[config.mk]
export PLATFORM = ihp-sg13g2
export DESIGN_NAME = mul_ctrl_flat
export DESIGN_NICKNAME = d
export VERILOG_FILES = /design/src/rtl/mul_ctrl_if.sv /design/src/rtl/mul_ctrl.sv /design/src/flat_wrapper.sv
export SDC_FILE = /design/constraint.sdc
export NUM_CORES = 1
export LEC_CHECK = 0
export BUFFER_PORTS_ARGS = -buffer_cell sg13g2_buf_2
export CAP_MARGIN = 20
export CORE_MARGIN = 20
export CORE_UTILIZATION = 47
export CTS_CLUSTER_SIZE = 5
export DETAILED_ROUTE_END_ITERATION = 12
export HOLD_SLACK_MARGIN = 0.15
export PLACE_DENSITY_LB_ADDON = 0.25
export REMOVE_ABC_BUFFERS = 1
export SKIP_LAST_GASP = 1
export SYNTH_ARGS = -nofsm -noshare
export SYNTH_HDL_FRONTEND = slang
export SYNTH_SLANG_ARGS = --single-unit
export TNS_END_PERCENT = 50
[constraint.sdc]
create_clock -name Clk -period 2.2 [get_ports Clk]
set_input_delay 0.22 -clock Clk [delete_from_list [all_inputs] [get_ports Clk]]
set_output_delay 0.22 -clock Clk [all_outputs]
set_load 0.05 [all_outputs]
[src/rtl/mul_ctrl_if.sv]
// Bundle of the execute-side request/response handshake and the
// controller-to-multiplier bus. The controller uses the slave view; the
// execute stage and the multiplier together form the master view.
interface mul_ctrl_if #(
  parameter int WIDTH = 32
);
  // Request from execute
  logic             req_valid;
  logic             req_ready;
  logic [1:0]       req_op;
  logic [WIDTH-1:0] req_rs1;
  logic [WIDTH-1:0] req_rs2;
  logic             flush;

  // Response to execute
  logic             resp_valid;
  logic [WIDTH-1:0] resp_data;

  // Multiplier bus
  logic             mul_run;
  logic [WIDTH-1:0] mul_a;
  logic [WIDTH-1:0] mul_b;
  logic             mul_ready;
  logic [WIDTH-1:0] mul_hi;
  logic [WIDTH-1:0] mul_lo;

  modport slave (
    input  req_valid, req_op, req_rs1, req_rs2, flush,
    input  mul_ready, mul_hi, mul_lo,
    output req_ready, resp_valid, resp_data,
    output mul_run, mul_a, mul_b
  );

  modport master (
    output req_valid, req_op, req_rs1, req_rs2, flush,
    output mul_ready, mul_hi, mul_lo,
    input  req_ready, resp_valid, resp_data,
    input  mul_run, mul_a, mul_b
  );
endinterface

[src/rtl/mul_ctrl.sv]
// Sequencing controller for an iterative unsigned WIDTHxWIDTH multiplier.
// Handles RV32M MUL/MULH/MULHSU/MULHU: converts signed operands to
// magnitudes, runs the multiplier, restores the sign, picks the word and
// returns a one-cycle response. A one-entry product cache lets a MUL that
// follows a high-word op on the same operands (or an exact repeat) skip the
// multiplier entirely.
module mul_ctrl #(
  parameter int WIDTH    = 32,
  parameter int CACHE_EN = 1
) (
  input  logic      Clk,
  input  logic      Reset,
  mul_ctrl_if.slave bus
);

  typedef enum logic [2:0] {
    IDLE,
    START,
    WAIT,
    FIX,
    DRAIN
  } state_t;

  localparam logic [1:0] OP_MUL = 2'b00;

  state_t             state;

  // Latched request
  logic [1:0]         op_q;
  logic [WIDTH-1:0]   rs1_q;
  logic [WIDTH-1:0]   rs2_q;
  logic               sign_a_q;
  logic               sign_b_q;

  // Raw unsigned product captured from the multiplier
  logic [2*WIDTH-1:0] prod_q;

  // One-entry product cache
  logic               cache_valid;
  logic [1:0]         cache_op;
  logic [WIDTH-1:0]   cache_rs1;
  logic [WIDTH-1:0]   cache_rs2;
  logic [2*WIDTH-1:0] cache_prod;

  // Registered outputs
  logic               resp_valid_q;
  logic [WIDTH-1:0]   resp_data_q;
  logic               mul_run_q;
  logic [WIDTH-1:0]   mul_a_q;
  logic [WIDTH-1:0]   mul_b_q;

  // Combinational helpers
  logic               accept;
  logic               req_sign_a;
  logic               req_sign_b;
  logic               cache_hit;
  logic [WIDTH-1:0]   hit_word;
  logic [WIDTH-1:0]   mag_a;
  logic [WIDTH-1:0]   mag_b;
  logic               neg;
  logic [2*WIDTH-1:0] prod_fix;
  logic [WIDTH-1:0]   fix_word;

  // Ready only in IDLE; flush and reset both block acceptance in the same cycle
  assign bus.req_ready  = (state == IDLE) & ~bus.flush & ~Reset;
  assign bus.resp_valid = resp_valid_q;
  assign bus.resp_data  = resp_data_q;
  assign bus.mul_run    = mul_run_q;
  assign bus.mul_a      = mul_a_q;
  assign bus.mul_b      = mul_b_q;

  // Request decode, cache lookup, magnitude conversion and sign correction
  always_comb begin
    accept     = bus.req_valid & bus.req_ready;
    req_sign_a = bus.req_rs1[WIDTH-1] & (bus.req_op != 2'b11);
    req_sign_b = bus.req_rs2[WIDTH-1] & ~bus.req_op[1];
    // A MUL only needs the low word, which is identical for every op flavour
    cache_hit  = (CACHE_EN != 0) & cache_valid
               & (bus.req_rs1 == cache_rs1) & (bus.req_rs2 == cache_rs2)
               & ((bus.req_op == cache_op) | (bus.req_op == OP_MUL));
    hit_word   = (bus.req_op == OP_MUL) ? cache_prod[WIDTH-1:0]
                                        : cache_prod[2*WIDTH-1:WIDTH];
    // The most negative value negates to itself, which is its correct magnitude
    mag_a      = sign_a_q ? -rs1_q : rs1_q;
    mag_b      = sign_b_q ? -rs2_q : rs2_q;
    neg        = sign_a_q ^ sign_b_q;
    prod_fix   = neg ? -prod_q : prod_q;
    fix_word   = (op_q == OP_MUL) ? prod_fix[WIDTH-1:0]
                                  : prod_fix[2*WIDTH-1:WIDTH];
  end

  // Controller FSM with all outputs and the cache registered
  always_ff @(posedge Clk) begin
    if (Reset) begin
      state        <= IDLE;
      op_q         <= '0;
      rs1_q        <= '0;
      rs2_q        <= '0;
      sign_a_q     <= 1'b0;
      sign_b_q     <= 1'b0;
      prod_q       <= '0;
      cache_valid  <= 1'b0;
      cache_op     <= '0;
      cache_rs1    <= '0;
      cache_rs2    <= '0;
      cache_prod   <= '0;
      resp_valid_q <= 1'b0;
      resp_data_q  <= '0;
      mul_run_q    <= 1'b0;
      mul_a_q      <= '0;
      mul_b_q      <= '0;
    end else begin
      resp_valid_q <= 1'b0;
      mul_run_q    <= 1'b0;
      case (state)
        IDLE: begin
          if (accept) begin
            if (cache_hit) begin
              resp_valid_q <= 1'b1;
              resp_data_q  <= hit_word;
            end else begin
              op_q     <= bus.req_op;
              rs1_q    <= bus.req_rs1;
              rs2_q    <= bus.req_rs2;
              sign_a_q <= req_sign_a;
              sign_b_q <= req_sign_b;
              state    <= START;
            end
          end
        end
        START: begin
          if (bus.flush) begin
            state <= IDLE;
          end else begin
            mul_run_q <= 1'b1;
            mul_a_q   <= mag_a;
            mul_b_q   <= mag_b;
            state     <= WAIT;
          end
        end
        WAIT: begin
          if (bus.mul_ready) begin
            if (bus.flush) begin
              state <= IDLE;
            end else begin
              prod_q <= {bus.mul_hi, bus.mul_lo};
              state  <= FIX;
            end
          end else if (bus.flush) begin
            state <= DRAIN;
          end
        end
        FIX: begin
          if (!bus.flush) begin
            cache_valid  <= 1'b1;
            cache_op     <= op_q;
            cache_rs1    <= rs1_q;
            cache_rs2    <= rs2_q;
            cache_prod   <= prod_fix;
            resp_valid_q <= 1'b1;
            resp_data_q  <= fix_word;
          end
          state <= IDLE;
        end
        DRAIN: begin
          if (bus.mul_ready) begin
            state <= IDLE;
          end
        end
        default: begin
          state <= IDLE;
        end
      endcase
    end
  end

endmodule

[src/flat_wrapper.sv]
// flat-port wrapper written by rule: the top's interface ports become plain ports
module mul_ctrl_flat 
#(
  parameter int WIDTH    = 32,
  parameter int CACHE_EN = 1
)
  (Clk, Reset, bus_req_valid, bus_req_op, bus_req_rs1, bus_req_rs2, bus_flush, bus_mul_ready, bus_mul_hi, bus_mul_lo, bus_req_ready, bus_resp_valid, bus_resp_data, bus_mul_run, bus_mul_a, bus_mul_b);
  mul_ctrl_if #(.WIDTH(WIDTH)) bus_i ();
  input  logic Clk;
  input  logic Reset;
  input wire logic [$bits(bus_i.req_valid)-1:0] bus_req_valid;
  input wire logic [$bits(bus_i.req_op)-1:0] bus_req_op;
  input wire logic [$bits(bus_i.req_rs1)-1:0] bus_req_rs1;
  input wire logic [$bits(bus_i.req_rs2)-1:0] bus_req_rs2;
  input wire logic [$bits(bus_i.flush)-1:0] bus_flush;
  input wire logic [$bits(bus_i.mul_ready)-1:0] bus_mul_ready;
  input wire logic [$bits(bus_i.mul_hi)-1:0] bus_mul_hi;
  input wire logic [$bits(bus_i.mul_lo)-1:0] bus_mul_lo;
  output wire logic [$bits(bus_i.req_ready)-1:0] bus_req_ready;
  output wire logic [$bits(bus_i.resp_valid)-1:0] bus_resp_valid;
  output wire logic [$bits(bus_i.resp_data)-1:0] bus_resp_data;
  output wire logic [$bits(bus_i.mul_run)-1:0] bus_mul_run;
  output wire logic [$bits(bus_i.mul_a)-1:0] bus_mul_a;
  output wire logic [$bits(bus_i.mul_b)-1:0] bus_mul_b;
  assign bus_i.req_valid = bus_req_valid;
  assign bus_i.req_op = bus_req_op;
  assign bus_i.req_rs1 = bus_req_rs1;
  assign bus_i.req_rs2 = bus_req_rs2;
  assign bus_i.flush = bus_flush;
  assign bus_i.mul_ready = bus_mul_ready;
  assign bus_i.mul_hi = bus_mul_hi;
  assign bus_i.mul_lo = bus_mul_lo;
  assign bus_req_ready = bus_i.req_ready;
  assign bus_resp_valid = bus_i.resp_valid;
  assign bus_resp_data = bus_i.resp_data;
  assign bus_mul_run = bus_i.mul_run;
  assign bus_mul_a = bus_i.mul_a;
  assign bus_mul_b = bus_i.mul_b;
  mul_ctrl #(.WIDTH(WIDTH), .CACHE_EN(CACHE_EN)) u_core (.Clk(Clk), .Reset(Reset), .bus(bus_i));
endmodule
[ihp-sg13g2_excerpts/config.mk]
# From ihp-sg13g2/config.mk (excerpt)
# The design's config.mk overrides what is set with ?=.
export DONT_USE_CELLS += \
sg13g2_lgcp_1 \
sg13g2_sighold \
sg13g2_slgcp_1 \
sg13g2_dfrbp_2
export CORE_MARGIN ?= 17.5
export PLACE_DENSITY ?= 0.65
export MIN_ROUTING_LAYER    ?= Metal2
export MAX_ROUTING_LAYER    ?= Metal5
[ihp-sg13g2_excerpts/tech.lef]
# From ihp-sg13g2/lef/sg13g2_tech.lef (excerpt)
LAYER Metal2
  TYPE ROUTING ;
  DIRECTION VERTICAL ;
  PITCH 0.48 ;
  WIDTH 0.20 ;
END Metal2
LAYER Metal3
  TYPE ROUTING ;
  DIRECTION HORIZONTAL ;
  PITCH 0.42 ;
  WIDTH 0.20 ;
END Metal3
LAYER Metal4
  TYPE ROUTING ;
  DIRECTION VERTICAL ;
  PITCH 0.48 ;
  WIDTH 0.20 ;
END Metal4
LAYER Metal5
  TYPE ROUTING ;
  DIRECTION HORIZONTAL ;
  PITCH 0.42 ;
  WIDTH 0.20 ;
END Metal5
# From ihp-sg13g2/lef/sg13g2_stdcell.lef (excerpt)
SITE CoreSite
  CLASS CORE ;
  SIZE 0.48 BY 3.78 ;
END CoreSite
[ihp-sg13g2_excerpts/setRC.tcl]
# From ihp-sg13g2/setRC.tcl (excerpt)
# kohm/um and pF/um, for estimates until the routed wires are extracted.
set_layer_rc -layer Metal2 -resistance 2.53519E-03 -capacitance 1.69121E-04
set_layer_rc -layer Metal3 -resistance 1.54329E-03 -capacitance 1.82832E-04
set_layer_rc -layer Metal4 -resistance 6.31424E-04 -capacitance 1.66454E-04
set_layer_rc -layer Metal5 -resistance 6.84051E-04 -capacitance 8.57431E-05
set_wire_rc -signal -resistance 2.07259E-03 -capacitance 1.73072E-04
set_wire_rc -clock -resistance 2.48603E-03 -capacitance 1.44812E-04
[ihp-sg13g2_excerpts/cells.lib]
/* Excerpt of the cell library that the flow read, with its values unchanged. It holds, for a
   selection of cell families, the type with the most instances after synthesis of the first run.
   Some cells of the worst setup path after layout of the first run are included. Delay tables are
   given for some arcs of that path. Of an arc's conditions, only those that set its delay on the
   path are kept. Other cells, attributes and tables are omitted. */
/* ihp-sg13g2/lib/sg13g2_stdcell_typ_1p20V_25C.lib */
library (sg13g2_stdcell_typ_1p20V_25C) {
  delay_model : table_lookup;
  capacitive_load_unit (1,pf);
  leakage_power_unit : "1pW";
  time_unit : "1ns";
  voltage_unit : "1V";
  nom_temperature : 25;
  nom_voltage : 1.2;
  operating_conditions (sg13g2_stdcell_typ_1p20V_25C) {
    process : 1;
    temperature : 25;
    voltage : 1.2;
  }
  lu_table_template (TIMING_DELAY_7x7ds1) {
    variable_1 : input_net_transition;
    variable_2 : total_output_net_capacitance;
  }
  cell (sg13g2_a21oi_1) {
    area : 9.072;
    cell_leakage_power : 114.477;
    pin (Y) {
      direction : "output";
      function : "!((A1*A2)+B1)";
    }
    pin (A1) {
      direction : "input";
      capacitance : 0.00301392;
    }
    pin (A2) {
      direction : "input";
      capacitance : 0.00304949;
    }
    pin (B1) {
      direction : "input";
      capacitance : 0.00287829;
    }
  }
  cell (sg13g2_a221oi_1) {
    area : 14.5152;
    pin (Y) {
      direction : "output";
      function : "!((A1*A2)+(B1*B2)+C1)";
      timing () {
        related_pin : "A2";
        timing_sense : negative_unate;
        timing_type : combinational;
        when : "(A1 * B1 * !B2 * !C1)";
        cell_rise (TIMING_DELAY_7x7ds1) {
          index_1 ("0.0186, 0.0966, 0.174, 0.3294, 0.6408, 1.263, 2.5074");
          index_2 ("0.001, 0.0234, 0.039, 0.0648, 0.108, 0.18, 0.3");
          values ( \
            "0.118621, 0.318279, 0.455509, 0.682144, 1.06126, 1.69295, 2.74547", \
            "0.148888, 0.349803, 0.48724, 0.714417, 1.09371, 1.72585, 2.77782", \
            "0.16945, 0.373222, 0.510878, 0.738071, 1.11769, 1.74922, 2.80309", \
            "0.200227, 0.415539, 0.554807, 0.782205, 1.16219, 1.79458, 2.84683", \
            "0.241427, 0.486626, 0.633852, 0.867223, 1.24912, 1.88153, 2.93511", \
            "0.2868, 0.592015, 0.759565, 1.01333, 1.41199, 2.05194, 3.10514", \
            "0.339234, 0.742133, 0.949066, 1.24206, 1.68704, 2.36914, 3.44898" \
          );
        }
      }
    }
    pin (A1) {
      direction : "input";
      capacitance : 0.00296655;
    }
    pin (A2) {
      direction : "input";
      capacitance : 0.00300247;
    }
    pin (B1) {
      direction : "input";
      capacitance : 0.00292453;
    }
    pin (B2) {
      direction : "input";
      capacitance : 0.00302059;
    }
    pin (C1) {
      direction : "input";
      capacitance : 0.0028559;
    }
  }
  cell (sg13g2_buf_1) {
    area : 7.2576;
    cell_leakage_power : 110.317;
    pin (X) {
      direction : "output";
      function : "A";
    }
    pin (A) {
      direction : "input";
      capacitance : 0.00226339;
    }
  }
  cell (sg13g2_dfrbpq_1) {
    area : 48.9888;
    cell_leakage_power : 510.516;
    pin (Q) {
      direction : "output";
      function : "IQ";
    }
    pin (CLK) {
      direction : "input";
      capacitance : 0.00276968;
    }
    pin (D) {
      direction : "input";
      capacitance : 0.00141962;
    }
    pin (RESET_B) {
      direction : "input";
      capacitance : 0.00508666;
    }
    ff (IQ,IQN) {
      clear : "RESET_B'";
      clocked_on : "CLK";
      next_state : "D";
    }
  }
  cell (sg13g2_nand2_1) {
    area : 7.2576;
    cell_leakage_power : 81.2456;
    pin (Y) {
      direction : "output";
      function : "!(A*B)";
    }
    pin (A) {
      direction : "input";
      capacitance : 0.00288593;
    }
    pin (B) {
      direction : "input";
      capacitance : 0.00297812;
    }
  }
  cell (sg13g2_nor2_1) {
    area : 7.2576;
    cell_leakage_power : 82.9235;
    pin (Y) {
      direction : "output";
      function : "!(A+B)";
    }
    pin (A) {
      direction : "input";
      capacitance : 0.00304068;
    }
    pin (B) {
      direction : "input";
      capacitance : 0.00291906;
    }
  }
  cell (sg13g2_or4_1) {
    area : 14.5152;
    pin (X) {
      direction : "output";
      function : "(A+B+C+D)";
      timing () {
        related_pin : "B";
        timing_sense : positive_unate;
        timing_type : combinational;
        cell_fall (TIMING_DELAY_7x7ds1) {
          index_1 ("0.0186, 0.0966, 0.174, 0.3294, 0.6408, 1.263, 2.5074");
          index_2 ("0.001, 0.0234, 0.039, 0.0648, 0.108, 0.18, 0.3");
          values ( \
            "0.181325, 0.268258, 0.309495, 0.371542, 0.469797, 0.630878, 0.897487", \
            "0.207851, 0.294941, 0.336359, 0.39829, 0.496781, 0.65741, 0.924235", \
            "0.227657, 0.315357, 0.35701, 0.419156, 0.517663, 0.678368, 0.945088", \
            "0.258387, 0.349032, 0.391333, 0.45422, 0.553224, 0.714335, 0.981001", \
            "0.302247, 0.398725, 0.442148, 0.507058, 0.606433, 0.768389, 1.03559", \
            "0.357029, 0.466293, 0.512459, 0.57855, 0.680087, 0.842298, 1.10993", \
            "0.432133, 0.563084, 0.615348, 0.686853, 0.790873, 0.955316, 1.22272" \
          );
        }
      }
    }
    pin (A) {
      direction : "input";
      capacitance : 0.00258785;
    }
    pin (B) {
      direction : "input";
      capacitance : 0.00249715;
    }
    pin (C) {
      direction : "input";
      capacitance : 0.00246439;
    }
    pin (D) {
      direction : "input";
      capacitance : 0.00238229;
    }
  }
}
The excerpt's cells in the synthesized netlist of the first run
- instances and area (cell type ; number ; area (µm²)):
    dfrbpq_1 ; 364 ; 17831.9
    nand2_1 ; 362 ; 2627.3
    a21oi_1 ; 256 ; 2322.4
    buf_1 ; 246 ; 1785.4
    nor2_1 ; 187 ; 1357.2
    a221oi_1 ; 39 ; 566.1
    or4_1 ; 15 ; 217.7
    types not in the excerpt (27) ; 1056 ; 11687.8
    total ; 2525 ; 38395.7

Slew, load and delay along the final worst setup path of the first run
Loads are pin plus wire capacitance. Wire resistance can move a delay away from a plain table lookup.
- path type: input to register
- input arrival: 0.2200 ns
- arcs (cell type ; pins ; edge in and out ; wire delay to the input (ns) ; slew at the input (ns) ; output load (pF) ; cell delay (ns) ; output arrival (ns)):
    dlygate4sd3_1 ; A to X ; rise to rise ; 0.0001 ; 0.0002 ; 0.0126 ; 0.3757 ; 0.5958
    buf_2 ; A to X ; rise to rise ; 0.0002 ; 0.0699 ; 0.0118 ; 0.0973 ; 0.6933
    nand2b_1 ; A_N to Y ; rise to rise ; 0.0001 ; 0.0365 ; 0.0040 ; 0.0684 ; 0.7618
    nand4_1 ; B to Y ; rise to fall ; 0.0000 ; 0.0363 ; 0.0173 ; 0.2075 ; 0.9694
    nor4_1 ; A to Y ; fall to rise ; 0.0005 ; 0.2165 ; 0.0034 ; 0.1931 ; 1.1630
    buf_1 ; A to X ; rise to rise ; 0.0000 ; 0.1262 ; 0.0037 ; 0.0989 ; 1.2620
    nand4_1 ; A to Y ; rise to fall ; 0.0000 ; 0.0290 ; 0.0038 ; 0.0834 ; 1.3454
    buf_1 ; A to X ; fall to fall ; 0.0000 ; 0.0995 ; 0.0350 ; 0.1682 ; 1.5137
    or4_1 ; B to X ; fall to fall ; 0.0013 ; 0.1142 ; 0.0570 ; 0.3832 ; 1.8981
    buf_1 ; A to X ; fall to fall ; 0.0022 ; 0.2003 ; 0.0112 ; 0.1367 ; 2.0370
    a221oi_1 ; A2 to Y ; fall to rise ; 0.0001 ; 0.0477 ; 0.0080 ; 0.1928 ; 2.2299
    a21o_1 ; A1 to X ; rise to rise ; 0.0001 ; 0.1642 ; 0.0026 ; 0.1440 ; 2.3741
- arrival: 2.3741 ns
- required time: 2.4016 ns
- slack: 0.0275 ns

==> results.yml, run 1 <==
timing:
  setup_tns_ps: 0
  tightestPinTransition_ps: 417
  fin_crit_ps: 2170
  timing.final.crit_share_pct: 98.7
  relSlewSlack_pct: 83.4
  max_freq_mhz: 460
  clock-skew-final_ps: 13.0
  slew_violations: 0
  grt_setup_unrepaired: "yes"
  drv_fanout: 1
  finalHoldViolCount: 0
  finalSetupViolCount: 0
global_route:
  antenna_found_initial: 0
  grt.total_usage_pct: 11.9
  grt_pass1_vias: 20000
  overflow: 0
  grt_pass1_wl_um: 148000
  grt_max_degree: 17
floorplan:
  fp-row-count: 74
  die_x_um: 326
  taps: 0
  die_h_um: 326
  initial_core_util_pct: 48.1
  pin_count: 234
  die-area_sq_um: 106000
  core_sq_um: 79900
job:
  drv_cap: 0
clocking:
  htree_num_levels: 4
  clk_latency_ps: 330
  cts_root_buf: "buf_16"
  path_clk_slew_ps: 20
  cts_tree: "done"
  clkSinkCount: 364
  cts_made_buffers: 90
  cts_buffer_depth: 3
worst_hold_path:
  holdCritPathClass: "in -> reg"
worst_setup_path:
  worstSetupEndpointType: "flop"
  worstSetupPathType: "in -> reg"
  cp_max_fo: 6
  required_ps: 2400
  arrival_ps: 2370
  startpoint_type: "primary input"
pwr:
  ir_worst_vdd_mv: 28.8
  pwr_density_cell_nw_per_um2: 387
  leakage_nw: 2230
  total_power_w: 0.0191
detailed_routing:
  routedWlPerCell_um: 29.7
  via_per_inst: 6.03
  drt-initial-drc-count: 1521
  postRouteAntennaNets: 0
  post-route-drc-count: 0
  first_pass_iters: 5
  vias: 20100
  drt-total-wl_um: 98700
synthesis:
  netlist.area_leader.share_pct: 46.4
  synth_warnings: 1
  synthFlopType: "dfrbpq_1"
  syn_inst: 2525
  netlist_top_cells_area: "dfrbpq_1 46%, nand2_1 6.8%, a21oi_1 6.0%"
  synth_top_cell_by_area: "dfrbpq_1"
  synth_cell_types: 34
  synthesis.area_sq_um: 38400
  synthTopCellsByCount: "364 x dfrbpq_1, 362 x nand2_1, 256 x a21oi_1"
  synth-seq-cells: 364
  synth_seq_area_share_pct: 46.4
  synth_most_common_cell: "dfrbpq_1"
  synth_area_per_cell_sq_um: 15.2
place:
  place_area_sq_um: 43200
  port_buffers: 233
  gp_congestion: 0.531
  dp_hpwl_um: 78200
final_layout:
  nets: 3456
  drive_gt1_share_pct: 11.7
  n_fill_cell: 4117
  fin_area_sq_um: 49300
  diodes: 0
  syn2layout_area_growth_pct: 28.5
outcome:
  status: "finished, violations left"
  violations: "fanout limit"
placed cells by master (no fill, tap or decap), types with 53 or more instances in the layout:
cell type | Yosys | routed
tiehi | 1 | 364
nand4_1 | 62 | 62
nand2b_1 | 53 | 53
nand2_1 | 362 | 362
nor2_1 | 187 | 187
nor3_1 | 111 | 111
a21oi_1 | 256 | 256
buf_1 | 246 | 271
o21ai_1 | 158 | 158
buf_16 | 0 | 97
mux2_1 | 90 | 90
and2_1 | 99 | 99
xnor2_1 | 100 | 100
dfrbpq_1 | 364 | 364
nand3_1 | 54 | 54
buf_2 | 52 | 257
dlygate4sd3_1 | 0 | 105
sequential cells by signal (all words and copies together) (netlist names), 3 cells and up:
signal / cells
u_core.cache_prod: 64
u_core.prod_q: 64
u_core.bus.mul_a: 32
u_core.bus.mul_b: 32
u_core.bus.resp_data: 32
u_core.cache_rs1: 32
u_core.cache_rs2: 32
u_core.rs1_q: 32
u_core.rs2_q: 32
u_core.state: 3
final cells by class:
cell class	instances	area (sq um)	share of cell area, %
Timing Repair Buffer	651	6320	12.8
Clock inverter	1	5.44	0.0110
Tie cell	364	2640	5.35
Clock buffer	97	4400	8.92
Inverter	48	263	0.533
Sequential cell	364	17800	36.1
Multi-Input combinational cell	1802	17900	36.2
power breakdown:
part           internal [W]  switching (W)
logic              0.000435       0.000578
registers           0.00906      0.0000523
clock network       0.00638        0.00257
per-stage QoR:
stage          util [%]  hold WS [ps]  setup slack (ps)  cells
2_1_floorplan         -           266             -2670   2578
3_3_place_gp       54.0           282               100   3121
3_5_place_dp       54.0           287              41.9   3121
4_1_cts            61.7           150              69.6   3323
5_1_grt            61.8           150             -54.7   3327
6_report           61.8           194              27.5   3327
logic make-up (layout without fill, tap and decap cells):
logic type	Yosys count	after routing	share of synthesized area, %
AO/OA/AOI/OAI	489	489	12.4
AND/OR/NAND/NOR	1072	1072	24.2
multiplexers	90	90	4.25
other	1	364	0.0189
flip-flops	364	364	46.4
buffers and inverters	358	797	7.02
XOR/XNOR	151	151	5.71
final timing paths:
kind,startpoint,endpoint,slack [ps],cells after the start
setup / recovery,bus_req_rs2[7],u_core.bus.resp_data[19],30,12
hold / removal,bus_req_rs2[9],u_core.rs2_q[9],190,3
setup reg to reg,u_core.prod_q[9],u_core.bus.resp_data[30],140,9
hold reg to reg,u_core.cache_prod[59],u_core.cache_prod[59],290,2
timing repair:
item / in CTS / in global routing
hold endpoints to repair: 104 / 1
setup buffers: 0 / 3
hold buffers: 104 / 1
setup endpoints to repair: 0 / 75
resized for setup: 0 / 4
metal layers:
metal | up-vias | wire (um) | GRT usage [%] | share of wire (%)
Metal2 | 9162 | 49900 | 30.0 | 51
Metal5 | - | 115 | 0.0288 | 0.12
Metal3 | 816 | 42200 | 18.3 | 43
Metal4 | 12 | 6430 | 0.806 | 6.5
Metal1 | 10100 | - | - | -
worst max-delay path, cell delays in order:
cell,delay [ps]
dlygate4sd3_1,380
buf_2,100
nand2b_1,70
nand4_1,210
nor4_1,190
buf_1,100
nand4_1,80
buf_1,170
or4_1,380
buf_1,140
a221oi_1,190
a21o_1,140
No activity file was read; power rests on OpenSTA's default activity.
==> inputs of run 2 (changes only) <==
Settings changed: ABC_AREA set to 1.
Clock period 2.2 ns to 2.75 ns, I/O delays scaled along.
==> results.yml, run 2 <==
clocking:
  cts_tree: "done"
  path_clk_slew_ps: 20
  cts_made_buffers: 90
  cts_buffer_depth: 3
  htree_num_levels: 4
  cts_root_buf: "buf_8"
  clk_latency_ps: 410
  clkSinkCount: 364
synthesis:
  synth_warnings: 1
  synth_cell_types: 35
  netlist_top_cells_area: "dfrbpq_1 51%, a21oi_1 10%, o21ai_1 9.5%"
  synthFlopType: "dfrbpq_1"
  synth_most_common_cell: "a21oi_1"
  synth_top_cell_by_area: "dfrbpq_1"
  synthesis.area_sq_um: 35100
  netlist.area_leader.share_pct: 50.8
  synth_area_per_cell_sq_um: 15.2
  synth_seq_area_share_pct: 50.8
  syn_inst: 2307
  synth-seq-cells: 364
  synthTopCellsByCount: "389 x a21oi_1, 367 x o21ai_1, 364 x dfrbpq_1"
worst_setup_path:
  worstSetupPathType: "reg -> reg"
  startpoint_type: "flop"
  cp_max_fo: 5
  rr_endpoint: "u_core.bus.mul_a[26]"
  required_ps: 3020
  r2r_slack_ps: -20
  reg2reg_from: "u_core.rs1_q[0]"
  worstSetupEndpointType: "flop"
  arrival_ps: 3040
  startpoint: "u_core.rs1_q[0]"
  r2r.worst_path.cells: 22
floorplan:
  die_h_um: 313
  fp-row-count: 71
  die-area_sq_um: 98200
  initial_core_util_pct: 47.9
  die_x_um: 313
  taps: 0
  pin_count: 234
  core_sq_um: 73300
global_route:
  grtUsagemetal3_pct: 16.8
  grt_use_metal4_pct: 0.652
  antenna_found_initial: 0
  metal2_usage_pct: 28.8
  grt-busiest-layer: "Metal2"
  grt_pass1_vias: 18600
  grt_pass1_wl_um: 130000
  overflow: 0
  grt_max_degree: 17
  grt.total_usage_pct: 11.2
timing:
  setup_slack_ps: -21.0
  drv_fanout: 1
  fin_crit_ps: 2770
  max_freq_mhz: 361
  finalSetupViolCount: 3
  finalHoldViolCount: 0
  setup_tns_ps: -34.9
  timing.hold.ws_ps: 205
  grt_setup_unrepaired: "yes"
  clock-skew-final_ps: 7.45
  relSlewSlack_pct: 83.3
  slew_violations: 0
  timing.final.crit_share_pct: 101
  tightestPinTransition_ps: 418
detailed_routing:
  postRouteAntennaNets: 0
  post-route-drc-count: 0
  first_pass_iters: 5
  drt-total-wl_um: 87200
  via_per_inst: 5.94
  routedWlPerCell_um: 27.0
  vias: 19200
  drt-initial-drc-count: 1135
final_layout:
  syn2layout_area_growth_pct: 34.2
  final_cell_mix: "388 x a21oi_1, 367 x o21ai_1, 364 x tiehi"
  finalNonFillerCells: 3230
  diodes: 0
  drive_gt1_share_pct: 12.7
  final_util_pct: 64.3
  final_common_cell: "a21oi_1"
  nets: 3359
  top_regs: "u_core.cache_prod x64, u_core.prod_q x64"
place:
  port_buffers: 233
  dp_hpwl_um: 67900
  gp_congestion: 0.542
  dp.cells: 2954
worst_hold_path:
  hold_end: "u_core.rs1_q[31]"
  min_path_cells: 5
  hp-start: "bus_req_rs1[31]"
  holdCritPathClass: "in -> reg"
job:
  drv_cap: 0
pwr:
  leakage_nw: 1970
  pwr_density_cell_nw_per_um2: 329
  ir_worst_vdd_mv: 8.34
  total_power_w: 0.0155
outcome:
  status: "finished, violations left"
  violations: "fanout limit, setup timing"
[run 2: changes by cell type in the layout (fill, tap and decap cells not counted), sizes merged, moves of 67 or more]
cell / previous run / this run
nand2: 362 / 205
inv: 49 / 249
and2: 99 / 10
mux2: 90 / 15
a22oi: 16 / 85
nor2: 188 / 121
nor3: 117 / 26
o21ai: 158 / 367
a21oi: 257 / 396
[run 2: how the worst max path moves through the flow]
stage                                     endpoint  slack, ps  depth (start not counted)
after floorplan           u_core.bus.resp_data[25]      -6570                          9
after global placement        u_core.bus.mul_a[30]        190                         22
after detailed placement      u_core.bus.mul_a[29]        110                         23
after CTS                     u_core.bus.mul_a[29]         90                         24
after global routing          u_core.bus.mul_a[26]       -180                         22
final                         u_core.bus.mul_a[26]        -20                         22
[run 2: per-stage QoR]
step	cell area (sq um)	worst slack (ps)
global placement	40200	194
global route	47100	-179
floorplan	36400	-6570
detailed placement	40200	105
finish	47100	-21.0
CTS	46700	89.8
[run 2: report_power, final]
part | internal [W] | switching, W
Combinational | 0.000403 | 0.000652
Clock | 0.00508 | 0.00200
Sequential | 0.00734 | 0.0000476
Total | 0.0128 | 0.00270
[run 2: what timing repair did]
action	4_1_cts	5_1_grt
setup buffers	1	47
setup endpoints to repair	1	27
endpoints found under the hold margin	133	0
pin swaps	1	23
resized for setup	0	13
hold buffers	130	0
[run 2: kinds of logic after synthesis]
family / count (synthesis) / synth area share [%]
DFF: 364 / 50.8
and+or+nand+nor: 506 / 12.3
buffers and inverters: 431 / 7.83
muxes: 15 / 0.775
other: 1 / 0.0207
xor gates and xnor gates: 134 / 5.54
AOI/OAI and AO/OA: 856 / 22.8
[run 2: area by class of cell]
cell class / instances / area, sq um
fillers: 3652 / 26200
flip-flops and latches: 364 / 17800
multi-input cells: 1511 / 14600
repair buffers: 645 / 6340
clock buffers: 97 / 4380
tie cells: 364 / 2640
inverters: 248 / 1370
clock inverters: 1 / 5.44
[run 2: per-layer routing]
metal   wire length (um)  vias to the layer above
Metal1                 -                     9597
Metal2             45200                     8762
Metal3             36100                      805
Metal4              5920                        8
Metal5                32                        -
[run 2: critical path, cell delays in order, from the launching register on]
cell	delay, ps
dfrbpq_2	190
inv_2	50
nand4_1	190
nor2_2	110
nand2_2	70
nor2_2	80
nand3_1	120
nor2_2	100
nand2_2	70
nor2_2	90
nand3_1	160
nor2_2	120
nand2_2	70
nor2_2	100
nand3_1	160
nor3_2	170
nand3_1	210
nor3_2	130
buf_8	120
buf_2	90
a21oi_2	50
xnor2_1	120
a22oi_1	90
==> inputs of run 3 (changes only) <==
Settings changed: BUFFER_PORTS_ARGS -buffer_cell sg13g2_buf_2 to not set, DONT_BUFFER_PORTS set to 1.
==> results.yml, run 3 (synthesized netlist as in run 2, its figures left out) <==
outcome:
  violations: "fanout limit"
  status: "finished, violations left"
detailed_routing:
  drt-initial-drc-count: 1169
  wl_metal3_um: 37400
  via_per_inst: 6.11
  dr.max_layer_used: "Metal5"
  routedWlPerCell_um: 29.2
  post-route-drc-count: 0
  first_pass_iters: 5
  drt-total-wl_um: 87600
  postRouteAntennaNets: 0
  vias: 18400
  metal4WireLength_um: 5120
  wl_metal2_um: 45100
clocking:
  path_clk_slew_ps: 20
  cts_root_buf: "buf_8"
  htree_num_levels: 4
  clk_latency_ps: 410
  clkSinkCount: 364
  cts_buffer_depth: 3
  cts_made_buffers: 90
  cts_tree: "done"
timing:
  finalHoldViolCount: 0
  relSlewSlack_pct: 78.8
  drv_fanout: 1
  grt_setup_unrepaired: "yes"
  tightestPinTransition_ps: 532
  finalSetupViolCount: 0
  slew_violations: 0
  clock-skew-final_ps: 8.72
  fin_crit_ps: 2730
  timing.final.crit_share_pct: 99.3
  max_freq_mhz: 366
  setup_slack_ps: 18.1
global_route:
  grt_max_degree: 17
  grt.total_usage_pct: 11.3
  grt_pass1_vias: 17600
  overflow: 0
  antenna_found_initial: 2
  grt_pass1_wl_um: 129000
worst_setup_path:
  worstSetupEndpointType: "flop"
  crit_top_cell: "nor2_2"
  startpoint_type: "flop"
  arrival_ps: 3010
  critPathSlowestCell: "dfrbpq_2"
  cp_max_fo: 5
  r2r.worst_path.cells: 22
  cpPeakStageDelay_ps: 200
  worstSetupPathType: "reg -> reg"
  path_cells: "inv_4 -> nand4_1 -> nor2_2 -> nand2_2 -> nor2_2 -> nand3_1 -> nor2_2 -> nand2_2 -> nor2_2 -> nand3_1 -> nor2_2 -> nand2_2 -> nor2_2 -> nand3_1 -> nor3_2 -> nand3_1 -> nor3_2 -> buf_8 -> nand3b_1 -> a21oi_1 -> nor2_2 -> nor2_1"
  required_ps: 3030
place:
  place_area_sq_um: 38000
  gp_congestion: 0.539
  dp_hpwl_um: 66500
  preCtsSetupSlack_ps: -5.09
  port_buffers: 0
final_layout:
  final_cell_mix: "389 x a21oi_1, 367 x o21ai_1, 364 x tiehi"
  n_fill_cell: 3703
  fin_area_sq_um: 45100
  syn2layout_area_growth_pct: 28.5
  nets: 3130
  final_common_cell: "a21oi_1"
  top_regs: "u_core.cache_prod x64, u_core.prod_q x64"
  drive_gt1_share_pct: 5.90
pwr:
  ir_worst_vdd_mv: 16.2
  total_power_w: 0.0154
  leakage_nw: 2070
  pwr_density_cell_nw_per_um2: 342
floorplan:
  die-area_sq_um: 98200
  pin_count: 234
  taps: 0
  die_x_um: 313
  fp-row-count: 71
  initial_core_util_pct: 47.9
  core_sq_um: 73300
  die_h_um: 313
job:
  drv_cap: 0
worst_hold_path:
  holdCritPathClass: "reg -> reg"
  min_path_cells: 2
-- run 3: cell count changes in the layout (fill, tap and decap cells not counted), sizes merged --
cell / change
antennanp: +4
dlygate4sd3: +5
buf: -234
-- run 3: power by group --
| part | switching (W) | internal, W | total, W |
|---|---|---|---|
| Clock | 0.00202 | 0.00508 | 0.00710 |
| Sequential | 0.000139 | 0.00734 | 0.00748 |
| Combinational | 0.000512 | 0.000330 | 0.000842 |
| Total | 0.00267 | 0.0127 | 0.0154 |
-- run 3: worst paths after layout --
check                                startpoint                    to  slack, ps
worst max-delay path            u_core.rs1_q[0]  u_core.bus.mul_a[30]         20
worst min-delay path            u_core.rs2_q[3]       u_core.rs2_q[3]        310
worst max register to register  u_core.rs1_q[0]  u_core.bus.mul_a[30]         20
worst min register to register  u_core.rs2_q[3]       u_core.rs2_q[3]        310
-- run 3: area by class of cell --
class | count | area (sq um) | share of cell area (%)
Sequential cell | 364 | 17800 | 39.5
Multi-Input combinational cell | 1511 | 14500 | 32.3
Clock buffer | 97 | 4380 | 9.70
Timing Repair Buffer | 416 | 4300 | 9.54
Tie cell | 364 | 2640 | 5.86
Inverter | 248 | 1380 | 3.05
Antenna cell | 4 | 21.8 | 0.0483
Clock inverter | 1 | 5.44 | 0.0121
-- run 3: per-layer routing --
layer   track usage, %  vias to the layer above
Metal1               -                     9151
Metal5               0                        -
Metal4           0.630                       14
Metal3            17.3                      697
Metal2            28.3                     8496
-- run 3: what timing repair did --
action                     in CTS  in global routing
setup buffers                   2                 52
hold endpoints to repair      146                  0
gates resized for setup         0                 16
pin swaps                       1                 36
hold buffers                  135                  0
setup endpoints to repair       3                 54
-- run 3: critical path: cells and delay by family, from the launching register on --
family	cells	cell delay [ps]
simple gates	19	2120
flops	1	200
buf+inv	2	160
compound gates	1	110
-- run 3: metrics by stage --
stage / hold WS [ps] / TNS, ps / instances / utilization [%]
3_5_place_dp: 301 / -5.09 / 2714 / 51.9
6_report: 307 / 0 / 3005 / 61.5
2_1_floorplan: 281 / -1256580 / 2487 / -
3_3_place_gp: 291 / 0 / 2714 / 51.9
5_1_grt: 325 / -1160 / 3001 / 61.5
4_1_cts: 306 / -4.98 / 2949 / 60.9
